==> src/rtl/dmem_arb_pkg.sv <==
// rtl/dmem_arb_pkg.sv - shared state and port-select encodings for the data-memory arbiter
package dmem_arb_pkg;

  typedef enum logic [1:0] {
    IDLE   = 2'd0,
    ACCESS = 2'd1,
    RESP   = 2'd2
  } state_t;

  localparam logic SEL_P = 1'b0;
  localparam logic SEL_D = 1'b1;

endpackage

==> src/rtl/dmem_arb_select.sv <==
// rtl/dmem_arb_select.sv - pipeline-priority winner selection with a debug-port starvation guard
module dmem_arb_select
  import dmem_arb_pkg::*;
#(
  parameter int MAX_WAIT = 4
) (
  input  logic clk,
  input  logic rst_n,
  input  logic p_req,
  input  logic d_req,
  input  logic in_idle,
  output logic grant,
  output logic sel
);

  localparam int CW = $clog2(MAX_WAIT + 1);
  localparam logic [CW-1:0] WAIT_LIMIT = CW'(MAX_WAIT);

  logic [CW-1:0] starve_cnt;
  logic          forced_d;

  always_comb begin
    forced_d = (starve_cnt == WAIT_LIMIT);
    grant    = in_idle && (p_req || d_req);
    if (d_req && (!p_req || forced_d)) begin
      sel = SEL_D;
    end else begin
      sel = SEL_P;
    end
  end

  // d_req with a P win implies both were requesting: that is a lost round for D.
  always_ff @(negedge clk or negedge rst_n) begin
    if (!rst_n) begin
      starve_cnt <= '0;
    end else if (in_idle && d_req) begin
      if (sel == SEL_D) begin
        starve_cnt <= '0;
      end else if (!forced_d) begin
        starve_cnt <= starve_cnt + CW'(1);
      end
    end
  end

endmodule

==> src/rtl/dmem_arbiter.sv <==
// rtl/dmem_arbiter.sv - two-port arbiter sequencing fixed-latency accesses to the single-port data memory
module dmem_arbiter
  import dmem_arb_pkg::*;
#(
  parameter int ADDR_WIDTH  = 10,
  parameter int DATA_WIDTH  = 16,
  parameter int MEM_LATENCY = 1,
  parameter int MAX_WAIT    = 4
) (
  input  logic                  I_CLOCK,
  input  logic                  I_RESET_N,
  input  logic                  I_P_REQ,
  input  logic                  I_P_WE,
  input  logic [ADDR_WIDTH-1:0] I_P_ADDR,
  input  logic [DATA_WIDTH-1:0] I_P_WDATA,
  output logic                  O_P_GNT,
  output logic                  O_P_VALID,
  output logic [DATA_WIDTH-1:0] O_P_RDATA,
  output logic                  O_P_STALL,
  input  logic                  I_D_REQ,
  input  logic                  I_D_WE,
  input  logic [ADDR_WIDTH-1:0] I_D_ADDR,
  input  logic [DATA_WIDTH-1:0] I_D_WDATA,
  output logic                  O_D_GNT,
  output logic                  O_D_VALID,
  output logic [DATA_WIDTH-1:0] O_D_RDATA,
  output logic                  O_M_EN,
  output logic                  O_M_WE,
  output logic [ADDR_WIDTH-1:0] O_M_ADDR,
  output logic [DATA_WIDTH-1:0] O_M_WDATA,
  input  logic [DATA_WIDTH-1:0] I_M_RDATA,
  output logic                  O_BUSY
);

  localparam int LW = (MEM_LATENCY > 1) ? $clog2(MEM_LATENCY) : 1;
  localparam logic [LW-1:0] LAT_LOAD = LW'(MEM_LATENCY - 1);

  state_t        state;
  state_t        next_state;
  logic [LW-1:0] lat_cnt;
  logic          serving;
  logic          grant;
  logic          win_sel;
  logic          start;
  logic          finish;

  dmem_arb_select #(
    .MAX_WAIT(MAX_WAIT)
  ) u_sel (
    .clk    (I_CLOCK),
    .rst_n  (I_RESET_N),
    .p_req  (I_P_REQ),
    .d_req  (I_D_REQ),
    .in_idle(state == IDLE),
    .grant  (grant),
    .sel    (win_sel)
  );

  always_ff @(negedge I_CLOCK or negedge I_RESET_N) begin
    if (!I_RESET_N) begin
      state <= IDLE;
    end else begin
      state <= next_state;
    end
  end

  always_comb begin
    next_state = state;
    case (state)
      IDLE:    if (grant) next_state = ACCESS;
      ACCESS:  if (lat_cnt == '0) next_state = RESP;
      RESP:    next_state = IDLE;
      default: next_state = IDLE;
    endcase
  end

  always_comb begin
    start  = (state == IDLE) && grant;
    finish = (state == ACCESS) && (lat_cnt == '0);
  end

  // GNT and VALID default low each edge so they only ever pulse for one cycle.
  always_ff @(negedge I_CLOCK or negedge I_RESET_N) begin
    if (!I_RESET_N) begin
      lat_cnt   <= '0;
      serving   <= SEL_P;
      O_M_EN    <= 1'b0;
      O_M_WE    <= 1'b0;
      O_M_ADDR  <= '0;
      O_M_WDATA <= '0;
      O_P_GNT   <= 1'b0;
      O_D_GNT   <= 1'b0;
      O_P_VALID <= 1'b0;
      O_D_VALID <= 1'b0;
      O_P_RDATA <= '0;
      O_D_RDATA <= '0;
    end else begin
      O_P_GNT   <= 1'b0;
      O_D_GNT   <= 1'b0;
      O_P_VALID <= 1'b0;
      O_D_VALID <= 1'b0;
      if (start) begin
        serving   <= win_sel;
        O_M_EN    <= 1'b1;
        O_M_WE    <= (win_sel == SEL_D) ? I_D_WE    : I_P_WE;
        O_M_ADDR  <= (win_sel == SEL_D) ? I_D_ADDR  : I_P_ADDR;
        O_M_WDATA <= (win_sel == SEL_D) ? I_D_WDATA : I_P_WDATA;
        O_P_GNT   <= (win_sel == SEL_P);
        O_D_GNT   <= (win_sel == SEL_D);
        lat_cnt   <= LAT_LOAD;
      end else if (finish) begin
        O_M_EN <= 1'b0;
        O_M_WE <= 1'b0;
        if (serving == SEL_P) begin
          O_P_VALID <= 1'b1;
          if (!O_M_WE) O_P_RDATA <= I_M_RDATA;
        end else begin
          O_D_VALID <= 1'b1;
          if (!O_M_WE) O_D_RDATA <= I_M_RDATA;
        end
      end else if (state == ACCESS) begin
        lat_cnt <= lat_cnt - LW'(1);
      end
    end
  end

  assign O_P_STALL = I_P_REQ && !O_P_VALID;
  assign O_BUSY    = (state != IDLE);

endmodule
==> config.mk <==
export PLATFORM = ihp-sg13g2
export DESIGN_NAME = dmem_arbiter
export DESIGN_NICKNAME = d
export VERILOG_FILES = /design/src/rtl/dmem_arb_pkg.sv /design/src/rtl/dmem_arb_select.sv /design/src/rtl/dmem_arbiter.sv
export SDC_FILE = /design/constraint.sdc
export NUM_CORES = 1
export LEC_CHECK = 0
export ABC_CLOCK_PERIOD_IN_PS = 1500
export BUFFER_PORTS_ARGS = -buffer_cell sg13g2_buf_1
export CORE_MARGIN = 25
export CORE_UTILIZATION = 53
export DETAILED_ROUTE_END_ITERATION = 8
export PLACE_DENSITY = 0.88
export SLEW_MARGIN = 0
export SYNTH_ARGS = -nofsm -noshare
export SYNTH_HDL_FRONTEND = slang
export SYNTH_SLANG_ARGS = --single-unit
==> constraint.sdc <==
create_clock -name I_CLOCK -period 1.5 [get_ports I_CLOCK]
set_input_delay 0.075 -clock I_CLOCK [delete_from_list [all_inputs] [get_ports I_CLOCK]]
set_output_delay 0.075 -clock I_CLOCK [all_outputs]
set_load 0.01 [all_outputs]
==> ihp-sg13g2_excerpts/config.mk <==
# Excerpt of ihp-sg13g2/config.mk
# The design's config.mk overrides what is set with ?=.
export DONT_USE_CELLS += \
sg13g2_lgcp_1 \
sg13g2_sighold \
sg13g2_slgcp_1 \
sg13g2_dfrbp_2
export CORE_MARGIN ?= 17.5
export PLACE_DENSITY ?= 0.65
export MIN_ROUTING_LAYER    ?= Metal2
export MAX_ROUTING_LAYER    ?= Metal5
==> ihp-sg13g2_excerpts/tech.lef <==
# Excerpt of ihp-sg13g2/lef/sg13g2_tech.lef
LAYER Metal2
  TYPE ROUTING ;
  DIRECTION VERTICAL ;
  PITCH 0.48 ;
  WIDTH 0.20 ;
END Metal2
LAYER Metal3
  TYPE ROUTING ;
  DIRECTION HORIZONTAL ;
  PITCH 0.42 ;
  WIDTH 0.20 ;
END Metal3
LAYER Metal4
  TYPE ROUTING ;
  DIRECTION VERTICAL ;
  PITCH 0.48 ;
  WIDTH 0.20 ;
END Metal4
LAYER Metal5
  TYPE ROUTING ;
  DIRECTION HORIZONTAL ;
  PITCH 0.42 ;
  WIDTH 0.20 ;
END Metal5
# Excerpt of ihp-sg13g2/lef/sg13g2_stdcell.lef
SITE CoreSite
  CLASS CORE ;
  SIZE 0.48 BY 3.78 ;
END CoreSite
==> ihp-sg13g2_excerpts/setRC.tcl <==
# Excerpt of ihp-sg13g2/setRC.tcl
# kohm/um and pF/um, for estimates until the routed wires are extracted.
set_layer_rc -layer Metal2 -resistance 2.53519E-03 -capacitance 1.69121E-04
set_layer_rc -layer Metal3 -resistance 1.54329E-03 -capacitance 1.82832E-04
set_layer_rc -layer Metal4 -resistance 6.31424E-04 -capacitance 1.66454E-04
set_layer_rc -layer Metal5 -resistance 6.84051E-04 -capacitance 8.57431E-05
set_wire_rc -signal -resistance 2.07259E-03 -capacitance 1.73072E-04
set_wire_rc -clock -resistance 2.48603E-03 -capacitance 1.44812E-04
==> ihp-sg13g2_excerpts/cells.lib <==
/* Excerpt of the cell library that the flow read, with its values unchanged. Cells: for some kinds
   of gate, the type with the most total area after synthesis of run 1. The tables are samples, cut
   to their first index points. Everything else is left out. */
/* ihp-sg13g2/lib/sg13g2_stdcell_typ_1p20V_25C.lib */
library (sg13g2_stdcell_typ_1p20V_25C) {
  delay_model : table_lookup;
  capacitive_load_unit (1,pf);
  leakage_power_unit : "1pW";
  time_unit : "1ns";
  voltage_unit : "1V";
  input_threshold_pct_fall : 50;
  input_threshold_pct_rise : 50;
  nom_temperature : 25;
  nom_voltage : 1.2;
  output_threshold_pct_fall : 50;
  output_threshold_pct_rise : 50;
  slew_lower_threshold_pct_fall : 20;
  slew_lower_threshold_pct_rise : 20;
  slew_upper_threshold_pct_fall : 80;
  slew_upper_threshold_pct_rise : 80;
  operating_conditions (sg13g2_stdcell_typ_1p20V_25C) {
    process : 1;
    temperature : 25;
    voltage : 1.2;
  }
  power_lut_template (POWER_7x7ds1) {
    variable_1 : input_transition_time;
    variable_2 : total_output_net_capacitance;
  }
  power_lut_template (passive_POWER_7x1ds1) {
    variable_1 : input_transition_time;
  }
  cell (sg13g2_a22oi_1) {
    area : 10.8486;
    cell_leakage_power : 138.865;
    pin (Y) {
      direction : "output";
      function : "!((A1*A2)+(B1*B2))";
    }
    pin (A1) {
      direction : "input";
      capacitance : 0.00310361;
    }
    pin (A2) {
      direction : "input";
      capacitance : 0.00309569;
    }
    pin (B1) {
      direction : "input";
      capacitance : 0.00303787;
    }
    pin (B2) {
      direction : "input";
      capacitance : 0.00301539;
    }
  }
  cell (sg13g2_dfrbpq_1) {
    area : 48.9888;
    cell_leakage_power : 510.516;
    pin (Q) {
      direction : "output";
      function : "IQ";
    }
    pin (CLK) {
      direction : "input";
      capacitance : 0.00276968;
      internal_power () {
        rise_power (passive_POWER_7x1ds1) {
          index_1 ("0.0186, 0.0966");
          values ( \
            "0.0110468, 0.0106605" \
          );
        }
      }
    }
    pin (D) {
      direction : "input";
      capacitance : 0.00141962;
    }
    pin (RESET_B) {
      direction : "input";
      capacitance : 0.00508666;
    }
    ff (IQ,IQN) {
      clear : "RESET_B'";
      clocked_on : "CLK";
      next_state : "D";
    }
  }
  cell (sg13g2_mux2_1) {
    area : 18.144;
    cell_leakage_power : 246.339;
    pin (X) {
      direction : "output";
      function : "(!S*A0)+(S*A1)";
      internal_power () {
        related_pin : "S";
        rise_power (POWER_7x7ds1) {
          index_1 ("0.0186, 0.0966, 0.174");
          index_2 ("0.001, 0.0234");
          values ( \
            "0.00907677, 0.00945737", \
            "0.00898543, 0.00934673", \
            "0.00895423, 0.00924473" \
          );
        }
      }
    }
    pin (A0) {
      direction : "input";
      capacitance : 0.00278055;
    }
    pin (A1) {
      direction : "input";
      capacitance : 0.00288461;
    }
    pin (S) {
      direction : "input";
      capacitance : 0.00505031;
    }
  }
  cell (sg13g2_nand2_1) {
    area : 7.2576;
    cell_leakage_power : 81.2456;
    pin (Y) {
      direction : "output";
      function : "!(A*B)";
    }
    pin (A) {
      direction : "input";
      capacitance : 0.00288593;
    }
    pin (B) {
      direction : "input";
      capacitance : 0.00297812;
    }
  }
}
# Yosys cells after proc, flatten, opt, wreduce, memory -nomap -nowiden
# Index checks and enable logic that the tools add are counted.
# word_totals
ff_bits	71
out_inout_bits	66
inputBits	74
# op_classes
mux	23
reduce_logical	19
bitwise_logic	5
n_addsub	2
eq_ne	6
# op_table
op	n
1-bit two-way mux	16
16-bit two-way mux	1
10-bit two-way mux	1
2-bit inequality test (second input constant)	4
4-bit AND reduction	2
1-bit logical AND	6
3-bit two-way mux	2
2-bit AND reduction	3
2-bit nonzero test	3
1-bit inverter	5
2-bit two-way mux	2
2-bit one-hot mux with 2 select lines	1
3-bit by 1-bit adder with 3-bit output (second input constant)	1
3-bit == test (second input constant)	1
2-bit by 1-bit == test with 1-bit output (second input constant)	1
1-bit logical NOT	2
2-bit logical NOT	1
1-bit logical OR	2
1-bit subtractor (second input constant)	1

# Longest topological paths before layout
# Gate-level depths: netlist of run 1.
# logic_depth
depth_word	6
depth_mapped	7
ltp_nobuf	5

# Modules after synthesis
# From an unflattened synthesis of run 1, not the netlist that was laid out.
# unflattened
hier_cells	211
hier_area_um2	5566.5
# by_module_without_submodules
module	area_per_inst_um2	seq_area_each_um2	instances	cells_per_inst
dmem_arbiter	5223.7	3331.2	1	187
dmem_arb_select	342.9	147.0	1	24

# Cells and area after synthesis of run 1, for the excerpt's cell types
# synth_cell_usage
cell_type	n	total_area_um2
dfrbpq_1	71	3478.2
mux2_1	32	580.6
a22oi_1	28	303.8
nand2_1	28	203.2
other types (24)	111	1021.5
all cells	270	5587.3

==> flow_metrics.py, run 1 <==
metrics = {
    "outcome": {
        "status": "finished, violations left",
        "violations": "max-fanout violations, negative setup slack",
    },
    "layout": {
        "drive_above_1_share": 0.131,
        "num_antenna_cells": 0,
        "fin_area_um2": 7770,
        "area_growth_pct": 39.1,
        "n_fill_cell": 437,
        "instances_no_fill": 541,
        "utilization": 0.774,
        "num-nets-final": 608,
    },
    "grt": {
        "grt_pass1_wl_um": 22100,
        "grt_pass1_vias": 2997,
        "grt_antenna_before_repair": 0,
        "overflow": 0,
        "grt_max_degree": 17,
        "grt_usage": 0.0873,
    },
    "pwr": {
        "total_power_mw": 8.15,
        "p_comb_frac": 0.271,
        "swShare": 0.284,
        "leakage_nw": 197,
        "power_density_nw_per_um2": 1050,
        "internal-power_mw": 5.83,
        "p_clk_frac": 0.221,
        "p_seq_frac": 0.508,
        "peakVddDrop_v": 0.0148,
        "p_sw_mw": 2.31,
    },
    "worst_setup_path": {
        "r2r.worst_path.cells": 6,
        "timing.rr.end": "O_P_RDATA[4]",
        "cp_data_required_time_ns": 1.42,
        "worstPathArrival_ns": 1.47,
        "cp_max_fo": 2,
        "rr_startpoint": "state[0]",
        "end_kind": "output port",
        "startpoint_type": "register",
        "reg2reg_slack_ns": 0.30,
        "critical_path_class": "reg -> out",
        "startpoint": "state[0]",
    },
    "timing": {
        "finalSetupViolations": 1,
        "finalMaxSlewViolations": 0,
        "fin_hold_ws_ns": 0.290,
        "slew_headroom": 0.925,
        "final-hold-violation-count": 0,
        "skew_ns": 0.0159,
        "tightest_slew_ns": 0.189,
        "drv_fanout": 1,
        "worst_slack_ns": -0.0403,
        "setup_tns_ns": -0.0403,
        "rsz0062_at_grt": "true",
    },
    "worst_hold_path": {
        "hp-start": "lat_cnt",
        "min_to": "lat_cnt",
        "hold_path_class": "reg -> reg",
        "hold_depth": 1,
    },
    "logic_synthesis": {
        "yosysSeqAreaShare": 0.623,
        "synthCells": 270,
        "syn_avg_cell_area_um2": 20.7,
        "ys_ff_latch": 71,
        "syn_nets": 344,
        "netlist_area_um2": 5590,
        "ys_warn_count": 1,
        "ys_types": 28,
    },
    "route": {
        "dr_total_vias": 2899,
        "antenna_left": 0,
        "drc": 0,
        "initialDrtViolationCount": 163,
        "wire_per_inst_um": 27.3,
        "drt-total-wl_um": 14800,
        "routed_via_density": 5.36,
        "drt_pre_antenna_iters": 4,
    },
    "placement": {
        "hpwl_um": 11400,
        "place_ws_ns": -0.260,
        "dpl.cell_count": 443,
        "portBuffers": 139,
        "dpl_cell_area_um2": 6900,
        "gp_congestion": 0.590,
    },
    "clock_network": {
        "cts_hold_buf": 0,
        "clock-root-buffer": "buf_4",
        "numCtsBuffers": 17,
        "cts_max_level": 4,
        "cts_tree": "built",
        "cts_buffer_depth": 2,
        "clkTransAtPathRegs_ns": 0.03,
        "cts_sinks": 71,
        "clk_latency_ns": 0.33,
    },
    "die": {
        "num_io_pins": 140,
        "die_x_um": 153,
        "die_h_um": 153,
        "start_util": 0.556,
        "num_tap_cells": 0,
        "fp.coreArea_um2": 10000,
        "die-area_um2": 23300,
        "rows": 26,
    },
    "run": {
        "drv_cap": 0,
    },
}
## Yosys cell counts (all sizes together)
master,instances,share of area
a21o,4,0.0091
mux2,32,0.10
xor2,1,0.0026
inv,30,0.030
nand2b,5,0.0091
a22oi,28,0.054
dfrbpq,71,0.62
nand3,4,0.0065
nand3b,1,0.0023
and2,2,0.0032
a21oi,27,0.045
nor2,4,0.0065
buf,16,0.038
nand4,3,0.0058
o21ai,4,0.0065
or4,1,0.0026
nor2b,8,0.014
and3,1,0.0023
nand2,28,0.036
## area by class of cell
class                   count  area [µm²]  share of cell area
flip-flops and latches     71        3490               0.448
multi-input cells         153        1740               0.224
clock buffers              17         392              0.0504
repair buffers            191        1560               0.201
inverters                  29         160              0.0205
clock inverters            80         435              0.0560
## flip-flops by register name, indices dropped and copies added, names as in the netlist
name,flops
O_M_EN,1
O_M_WDATA,16
serving,1
O_D_GNT,1
O_D_RDATA,16
O_M_ADDR,10
u_sel.starve_cnt,3
O_D_VALID,1
state,2
O_P_GNT,1
O_P_RDATA,16
O_M_WE,1
lat_cnt,1
O_P_VALID,1
## what timing repair did
| action | in CTS | in global routing |
|---|---|---|
| setup buffers | 2 | 0 |
| pin swaps | 1 | 0 |
| endpoints found under the setup margin | 2 | 18 |
| gates resized for setup | 4 | 18 |
| endpoints found under the hold margin | 0 | 0 |
## power by group through the flow
stage	Clock (mW)	Combinational [mW]	Sequential, mW
detailed placement	0.205	2.14	4.14
global route	2.00	2.42	4.22
CTS	1.81	2.19	4.14
global placement	0.205	2.04	4.12
finish	1.80	2.20	4.14
floorplan	0.205	1.10	4.25
## cell families (layout without fill, tap and decap cells)
logic type / after synthesis / in the layout / synth area share
multiplexers: 32 / 32 / 0.104
flip-flops: 71 / 71 / 0.623
buffers and inverters: 46 / 317 / 0.0672
AND/OR/NAND/NOR: 57 / 57 / 0.0890
XOR/XNOR: 1 / 1 / 0.00260
AO/OA/AOI/OAI: 63 / 63 / 0.115
## worst max-delay path, stage by stage, from the launching register on
cell and delay (ns):
dfrbpq_2 0.19, nor2_2 0.08, inv_1 0.04, buf_2 0.08
## metal layers
metal   vias up  GRT usage  wire length, µm
Metal5        -          0                0
Metal4        0    0.00271              370
Metal3       62      0.131             6170
Metal2     1326      0.226             8250
Metal1     1511          -                -
## cell usage in the layout, fill, tap and decap left out
cell type | Yosys | layout
nand3_1 | 4 | 4
nor2b_2 | 2 | 3
nor2_1 | 2 | 2
a22oi_1 | 28 | 28
buf_2 | 5 | 32
inv_2 | 1 | 1
o21ai_1 | 4 | 4
buf_4 | 2 | 6
nand2b_2 | 1 | 1
nand3b_1 | 1 | 1
mux2_1 | 32 | 32
nor2_2 | 2 | 2
xor2_1 | 1 | 1
and3_1 | 1 | 1
and2_1 | 2 | 2
a21oi_1 | 26 | 26
or4_1 | 1 | 1
dfrbpq_1 | 71 | 67
buf_1 | 6 | 149
nand4_1 | 3 | 3
dfrbpq_2 | 0 | 4
nand2_1 | 28 | 28
inv_1 | 29 | 108
nor2b_1 | 6 | 5
a21o_1 | 4 | 4
nand2b_1 | 4 | 4
a21oi_2 | 1 | 1
buf_8 | 2 | 21
## how the worst max path moves through the flow
stage	slack (ns)	endpoint	cells past startpoint
after CTS	-0.04	O_BUSY	3
after global routing	-0.09	O_BUSY	3
final	-0.04	O_BUSY	3
after floorplan	-0.07	O_P_RDATA[0]	7
after detailed placement	-0.26	O_M_WDATA[5]	8
after global placement	-0.17	O_D_RDATA[15]	7
No activity file was read; power rests on OpenSTA's default activity.
==> inputs of run 2 (changes only) <==
--- a/config.mk
+++ b/config.mk
@@ -10,7 +10,9 @@
 export CORE_MARGIN = 25
 export CORE_UTILIZATION = 53
 export DETAILED_ROUTE_END_ITERATION = 8
+export GPL_TIMING_DRIVEN = 1
 export PLACE_DENSITY = 0.88
+export SETUP_SLACK_MARGIN = 0.4
 export SLEW_MARGIN = 0
 export SYNTH_ARGS = -nofsm -noshare
 export SYNTH_HDL_FRONTEND = slang
==> run 2 against run 1 <==
The run now fails in global routing (5_1_grt). Synthesized cell count did not move. Synthesized area is the same.
==> flow_metrics.py, run 2 <==
metrics = {
    "timing": {
        "worstEpCategory": "primary output",
        "worst_endpoint": "O_BUSY",
    },
    "logic_synthesis": {
        "yosysSeqAreaShare": 0.623,
        "ys_types": 28,
        "ys.flop_type": "dfrbpq_1",
        "synth_top_area_cell": "dfrbpq_1",
        "synth_top_cell_area_share": 0.623,
        "ys_top_cells_by_area": "dfrbpq_1, mux2_1, a22oi_1",
        "syn_nets": 344,
        "synthTopCellsByCount": "dfrbpq_1, mux2_1, inv_1",
        "ys_warn_count": 1,
        "ys_ff_latch": 71,
        "syn_avg_cell_area_um2": 20.7,
        "yosysMostFrequentCell": "dfrbpq_1",
        "synthCells": 270,
        "netlist_area_um2": 5590,
    },
    "outcome": {
        "haltStage": "global routing (5_1_grt)",
        "toolErrorMsg": "[ERROR DPL-0038] Utilization greater than 100%, impossible to legalize",
        "status": "aborted with a tool error",
    },
    "clock_network": {
        "cts_buffer_depth": 2,
        "cts_hold_buf": 0,
        "cts_max_level": 4,
        "clock-root-buffer": "buf_4",
        "cts_sinks": 71,
        "numCtsBuffers": 17,
    },
    "die": {
        "die_h_um": 153,
        "num_io_pins": 140,
        "rows": 26,
        "start_util": 0.556,
        "die_x_um": 153,
    },
    "placement": {
        "gp_congestion": 0.592,
        "hpwl_um": 11300,
        "portBuffers": 139,
        "dpl_cell_area_um2": 7000,
    },
    "grt": {
        "grt_max_degree": 17,
    },
}
run 2: logic make-up after synthesis:
| kind of cell | share of synthesized area |
|---|---|
| xor gates and xnor gates | 0.00260 |
| AOI/OAI and AO/OA | 0.115 |
| and+or+nand+nor | 0.0890 |
| DFF | 0.623 |
| buffers and inverters | 0.0672 |
| muxes | 0.104 |
run 2: stage by stage:
stage / instances / TNS (ns) / worst slack, ns / utilization
after floorplan: 270 / -1.61 / -0.0700 / -
after global placement: 442 / -7.84 / -0.169 / 0.696
after detailed placement: 442 / -9.55 / -0.205 / 0.696
after CTS: 606 / -0.0403 / -0.0403 / 0.948
run 2: repair_timing:
| item | CTS |
|---|---|
| setup endpoints to repair | 129 |
| resized for setup | 189 |
| pin swaps | 53 |
| setup buffers | 68 |
==> inputs of run 3 (changes only) <==
--- a/config.mk
+++ b/config.mk
@@ -8,11 +8,10 @@
 export ABC_CLOCK_PERIOD_IN_PS = 1500
 export BUFFER_PORTS_ARGS = -buffer_cell sg13g2_buf_1
 export CORE_MARGIN = 25
-export CORE_UTILIZATION = 53
+export CORE_UTILIZATION = 40
 export DETAILED_ROUTE_END_ITERATION = 8
 export GPL_TIMING_DRIVEN = 1
-export PLACE_DENSITY = 0.88
-export SETUP_SLACK_MARGIN = 0.4
+export PLACE_DENSITY_LB_ADDON = 0.15
 export SLEW_MARGIN = 0
 export SYNTH_ARGS = -nofsm -noshare
 export SYNTH_HDL_FRONTEND = slang
==> run 3 against run 2 <==
The flow now finishes, with violations (max-fanout violations, negative setup slack).
==> flow_metrics.py, run 3 (synthesized netlist as in run 1, its figures left out) <==
metrics = {
    "outcome": {
        "status": "finished, violations left",
        "violations": "max-fanout violations, negative setup slack",
    },
    "route": {
        "antenna_left": 0,
        "drc": 0,
        "wire_per_inst_um": 26.9,
        "drt-total-wl_um": 14500,
        "dr_total_vias": 2742,
        "routed_via_density": 5.08,
        "drt_pre_antenna_iters": 4,
        "initialDrtViolationCount": 123,
    },
    "pwr": {
        "p_sw_mw": 2.23,
        "p_comb_frac": 0.275,
        "leakage_nw": 389,
        "peakVddDrop_v": 0.0167,
        "swShare": 0.274,
        "p_clk_frac": 0.216,
        "internal-power_mw": 5.91,
        "total_power_mw": 8.14,
        "power_density_nw_per_um2": 1040,
        "p_seq_frac": 0.509,
    },
    "grt": {
        "grt_usage": 0.0701,
        "grt_pass1_vias": 3010,
        "overflow": 0,
        "grt_pass1_wl_um": 21600,
        "grt_max_degree": 17,
        "grt_antenna_before_repair": 0,
    },
    "layout": {
        "layout_common_cells": "buf_1, inv_1, dfrbpq_1",
        "fin_area_um2": 7830,
        "drive_above_1_share": 0.130,
        "instances_no_fill": 540,
        "final_common_cell": "buf_1",
        "reg_top3": "O_D_RDATA x16, O_M_WDATA x16, O_P_RDATA x16",
        "num-nets-final": 607,
        "area_growth_pct": 40.2,
        "num_antenna_cells": 0,
    },
    "timing": {
        "rsz0062_at_grt": "true",
        "fin_hold_ws_ns": 0.289,
        "skew_ns": 0.0147,
        "drv_fanout": 1,
        "tightest_slew_ns": 0.187,
        "finalMaxSlewViolations": 0,
        "slew_headroom": 0.925,
        "final-hold-violation-count": 0,
        "finalSetupViolations": 1,
        "worst_slack_ns": -0.0101,
    },
    "die": {
        "rows": 30,
        "fp.coreArea_um2": 13300,
        "start_util": 0.419,
        "die_x_um": 168,
        "num_tap_cells": 0,
        "num_io_pins": 140,
        "die_h_um": 168,
        "die-area_um2": 28300,
    },
    "worst_setup_path": {
        "critical_path_class": "reg -> out",
        "startpoint_type": "register",
        "cp_max_fo": 2,
        "end_kind": "output port",
        "critical_path.cell_chain": "nor2_2 > inv_1 > buf_2",
        "crit_path_top_delay_cell": "dfrbpq_2",
        "slowest_delay_ns": 0.18,
        "worstPathArrival_ns": 1.44,
        "rr_startpoint": "state[0]",
        "cp_data_required_time_ns": 1.42,
        "startpoint": "state[0]",
    },
    "clock_network": {
        "cts_hold_buf": 0,
        "clkTransAtPathRegs_ns": 0.02,
        "cts_buffer_depth": 2,
        "cts_max_level": 4,
        "cts_sinks": 71,
        "clk_latency_ns": 0.33,
        "numCtsBuffers": 17,
        "clock-root-buffer": "buf_4",
        "cts_tree": "built",
    },
    "run": {
        "drv_cap": 0,
    },
    "placement": {
        "dpl.cell_count": 442,
        "portBuffers": 139,
        "hpwl_um": 11400,
        "gp_congestion": 0.581,
        "dpl_cell_area_um2": 6970,
    },
    "worst_hold_path": {
        "hold_path_class": "reg -> reg",
        "hp-start": "lat_cnt",
    },
}
[run 3: power by group through the flow]
stage | Sequential, mW | Combinational [mW] | Clock, mW
3_3_place_gp | 4.14 | 2.19 | 0.205
6_report | 4.14 | 2.24 | 1.76
4_1_cts | 4.14 | 2.28 | 1.78
3_5_place_dp | 4.14 | 2.25 | 0.205
2_1_floorplan | 4.25 | 1.10 | 0.205
5_1_grt | 4.22 | 2.49 | 1.97
[run 3: worst paths after layout]
kind / to / slack [ns] / cells after the start
worst max-delay path: O_BUSY / -0.01 / 3
worst min-delay path: lat_cnt / 0.29 / 1
worst max register to register: O_P_RDATA[7] / 0.34 / 6
worst min register to register: lat_cnt / 0.29 / 1
max in group asynchronous: O_D_RDATA[6] / 0.40 / 3
min in group asynchronous: O_D_RDATA[5] / 0.83 / 2
[run 3: layout make-up]
cell class | instances | area, µm²
fillers | 747 | 5500
flip-flops and latches | 71 | 3490
multi-input cells | 153 | 1740
repair buffers | 190 | 1620
clock inverters | 80 | 435
clock buffers | 17 | 392
inverters | 29 | 160
[run 3: per-layer routing]
layer | routed length [µm] | track usage | vias up | share of wire
Metal2 | 7740 | 0.171 | 1209 | 0.53
Metal5 | 0 | 0 | - | 0
Metal4 | 58 | 0 | 0 | 0.0040
Metal3 | 6710 | 0.116 | 12 | 0.46
Metal1 | - | - | 1521 | -
[run 3: per-stage QoR]
stage                     setup TNS, ns  setup slack (ns)  utilization
after floorplan                   -1.33           -0.0701            -
after global placement            -8.59            -0.176        0.523
after detailed placement          -9.56            -0.196        0.523
after CTS                       -0.0328           -0.0328        0.586
after global routing            -0.0766           -0.0748        0.587
final                           -0.0101           -0.0101        0.587
[run 3: repair_timing]
action / in CTS / in global routing
endpoints found under the hold margin: 0 / 0
setup buffers: 2 / 0
pin swaps: 1 / 0
gates resized for setup: 3 / 10
endpoints found under the setup margin: 1 / 9
[run 3: critical path, delay by kind of cell, from the launching register on]
kind	cells	cell delay (ns)
buffers and inverters	2	0.12
DFF	1	0.18
and+or+nand+nor	1	0.07
==> inputs of run 4 (changes only) <==
--- a/config.mk
+++ b/config.mk
@@ -5,6 +5,7 @@
 export SDC_FILE = /design/constraint.sdc
 export NUM_CORES = 1
 export LEC_CHECK = 0
+export ABC_AREA = 1
 export ABC_CLOCK_PERIOD_IN_PS = 1500
 export BUFFER_PORTS_ARGS = -buffer_cell sg13g2_buf_1
 export CORE_MARGIN = 25
==> run 4 against run 3 <==
Synthesized cell count rose by 46%. The run still ends with max-fanout violations, negative setup slack unresolved. Synthesized area grew 6.2%. Utilization rose by 0.79 points. Clock skew shrank 0.0032 ns. Routed wire length rose by 5.4%. Combinational power down 4%. Die area up 4.3%. Critical path type unchanged. Largest power group unchanged.
==> flow_metrics.py, run 4 <==
metrics = {
    "outcome": {
        "status": "finished, violations left",
        "violations": "max-fanout violations, negative setup slack",
    },
    "logic_synthesis": {
        "yosysSeqAreaShare": 0.586,
        "ys_ff_latch": 71,
        "yosysMostFrequentCell": "nand2_1",
        "synthSimpleGateAreaFrac": 0.248,
        "synth_top_cell_area_share": 0.586,
        "netlist_area_um2": 5930,
        "synth_top_area_cell": "dfrbpq_1",
        "synthCells": 395,
        "syn_nets": 469,
        "synthTopCellsByCount": "nand2_1, inv_1, dfrbpq_1",
        "synthMuxAreaShare": 0,
        "ys_warn_count": 1,
        "syn_avg_cell_area_um2": 15.0,
        "synth-compound-area-share": 0.0624,
        "ys_types": 16,
        "synth_comb_area_leader": "simple AND/OR/NAND/NOR gates",
        "ys_top_cells_by_area": "dfrbpq_1, nand2_1, nand3_1",
        "synthXorXnorAreaFrac": 0.00245,
        "ys.flop_type": "dfrbpq_1",
    },
    "route": {
        "wl_metal4_um": 179,
        "dr_total_vias": 3236,
        "drt_pre_antenna_iters": 4,
        "wl_metal2_um": 9300,
        "routed_via_density": 4.78,
        "drc": 0,
        "drt-total-wl_um": 15300,
        "antenna_left": 0,
        "initialDrtViolationCount": 114,
        "wire_per_inst_um": 22.6,
        "wl_metal3_um": 5820,
    },
    "clock_network": {
        "clk_latency_ns": 0.33,
        "cts_buffer_depth": 2,
        "cts_sinks": 71,
        "cts_hold_buf": 0,
        "cts_max_level": 4,
        "clkTransAtPathRegs_ns": 0.03,
        "numCtsBuffers": 17,
        "clock-root-buffer": "buf_4",
        "cts_tree": "built",
    },
    "die": {
        "die_x_um": 172,
        "fp.coreArea_um2": 14200,
        "rows": 31,
        "die-area_um2": 29500,
        "start_util": 0.419,
        "num_io_pins": 140,
        "num_tap_cells": 0,
        "die_h_um": 172,
    },
    "placement": {
        "dpl_cell_area_um2": 7420,
        "gp_congestion": 0.584,
        "place_ws_ns": -0.284,
        "hpwl_um": 12000,
        "portBuffers": 139,
    },
    "layout": {
        "multi_input_area_um2": 1860,
        "seqCellArea_um2": 3490,
        "area_growth_pct": 42.2,
        "num_antenna_cells": 0,
        "final_common_cell": "buf_1",
        "fin_area_um2": 8440,
        "num-nets-final": 744,
        "layout_common_cells": "buf_1, inv_1, nand2_1",
        "reg_top3": "O_D_RDATA x16, O_M_WDATA x16, O_P_RDATA x16",
        "drive_above_1_share": 0.114,
        "utilization": 0.595,
        "n_fill_cell": 844,
    },
    "worst_setup_path": {
        "startpoint_type": "register",
        "slowest_delay_ns": 0.19,
        "critical_path.cell_chain": "nor2_2 > inv_2 > buf_8",
        "critical_path_class": "reg -> out",
        "cp_max_fo": 2,
        "cp_data_required_time_ns": 1.42,
        "worstPathArrival_ns": 1.48,
        "r2r.worst_path.cells": 14,
        "rr_startpoint": "state[1]",
        "reg2reg_slack_ns": 0.11,
        "timing.rr.end": "O_M_WE",
        "crit_path_top_delay_cell": "dfrbpq_2",
        "end_kind": "output port",
    },
    "pwr": {
        "p_comb_frac": 0.270,
        "internal-power_mw": 5.68,
        "p_clk_frac": 0.220,
        "swShare": 0.284,
        "peakVddDrop_v": 0.0143,
        "p_sw_mw": 2.25,
        "p_seq_frac": 0.510,
        "leakage_nw": 396,
        "power_density_nw_per_um2": 940,
    },
    "timing": {
        "finalMaxSlewViolations": 0,
        "drv_fanout": 1,
        "tightest_slew_ns": 0.201,
        "rsz0062_at_grt": "true",
        "final-hold-violation-count": 0,
        "setup_tns_ns": -0.0584,
        "slew_headroom": 0.920,
        "finalSetupViolations": 1,
        "fin_hold_ws_ns": 0.275,
        "worst_slack_ns": -0.0584,
        "skew_ns": 0.0115,
    },
    "worst_hold_path": {
        "min_to": "O_P_VALID",
        "hp-start": "serving",
        "hold_depth": 1,
        "hold_path_class": "reg -> reg",
    },
    "grt": {
        "grt_max_degree": 17,
        "grt_pass1_wl_um": 23000,
        "grt_antenna_before_repair": 0,
        "grt_usage": 0.0712,
        "grt_pass1_vias": 3427,
        "overflow": 0,
    },
    "run": {
        "drv_cap": 0,
    },
}
-- run 4: changes by cell type in the layout (fill, tap and decap cells not counted), moves of 28 or more --
cell | previous run | this run
mux2_1 | 32 | 0
nand2_1 | 28 | 116
a22oi_1 | 28 | 0
nand3_1 | 4 | 55
inv_1 | 108 | 154
o21ai_1 | 4 | 35
-- run 4: power by group through the flow --
stage	Combinational, mW	Clock, mW	Sequential, mW
3_3_place_gp	1.94	0.205	4.02
4_1_cts	2.07	1.77	4.04
3_5_place_dp	1.97	0.205	4.04
6_report	2.14	1.75	4.04
5_1_grt	2.42	1.96	4.12
2_1_floorplan	0.842	0.205	4.16
-- run 4: critical path, delay by kind of cell (launching register included) --
family        cells  cell delay (ns)
buf+inv           2             0.14
flops             1             0.19
simple gates      1             0.09
-- run 4: final cells by class --
cell class	count	share of cell area
flip-flops and latches	71	0.413
clock buffers	17	0.0465
clock inverters	80	0.0516
multi-input cells	227	0.221
repair buffers	206	0.219
inverters	76	0.0495
-- run 4: worst max-delay path by stage --
stage             start  slack [ns]             to
2_1_floorplan   I_D_REQ      -0.001    O_M_ADDR[9]
3_3_place_gp    I_P_REQ       -0.23   O_D_RDATA[9]
3_5_place_dp    I_P_REQ       -0.28  O_D_RDATA[11]
4_1_cts        state[0]       -0.04         O_BUSY
5_1_grt        state[1]       -0.12         O_BUSY
6_report       state[1]       -0.06         O_BUSY
-- run 4: per-layer routing --
layer / global-route usage / vias to the layer above / part of all wire
Metal1: - / 1831 / -
Metal5: 0 / - / 0
Metal2: 0.193 / 1360 / 0.61
Metal4: 0 / 0 / 0.012
Metal3: 0.102 / 45 / 0.38
-- run 4: repair_timing --
item	in CTS	in global routing
pin swaps	1	4
setup buffers	8	2
setup endpoints to repair	2	74
resized for setup	7	34
-- run 4: kinds of logic after synthesis --
group / count (synthesis)
XOR/XNOR: 1
flip-flops: 71
AO/OA/AOI/OAI: 40
buffers and inverters: 97
AND/OR/NAND/NOR: 186
-- run 4: per-stage QoR --
stage | cells | total power, mW
global placement | 572 | 6.17
floorplan | 395 | 5.21
CTS | 676 | 7.88
global route | 677 | 8.50
finish | 677 | 7.93
detailed placement | 572 | 6.22
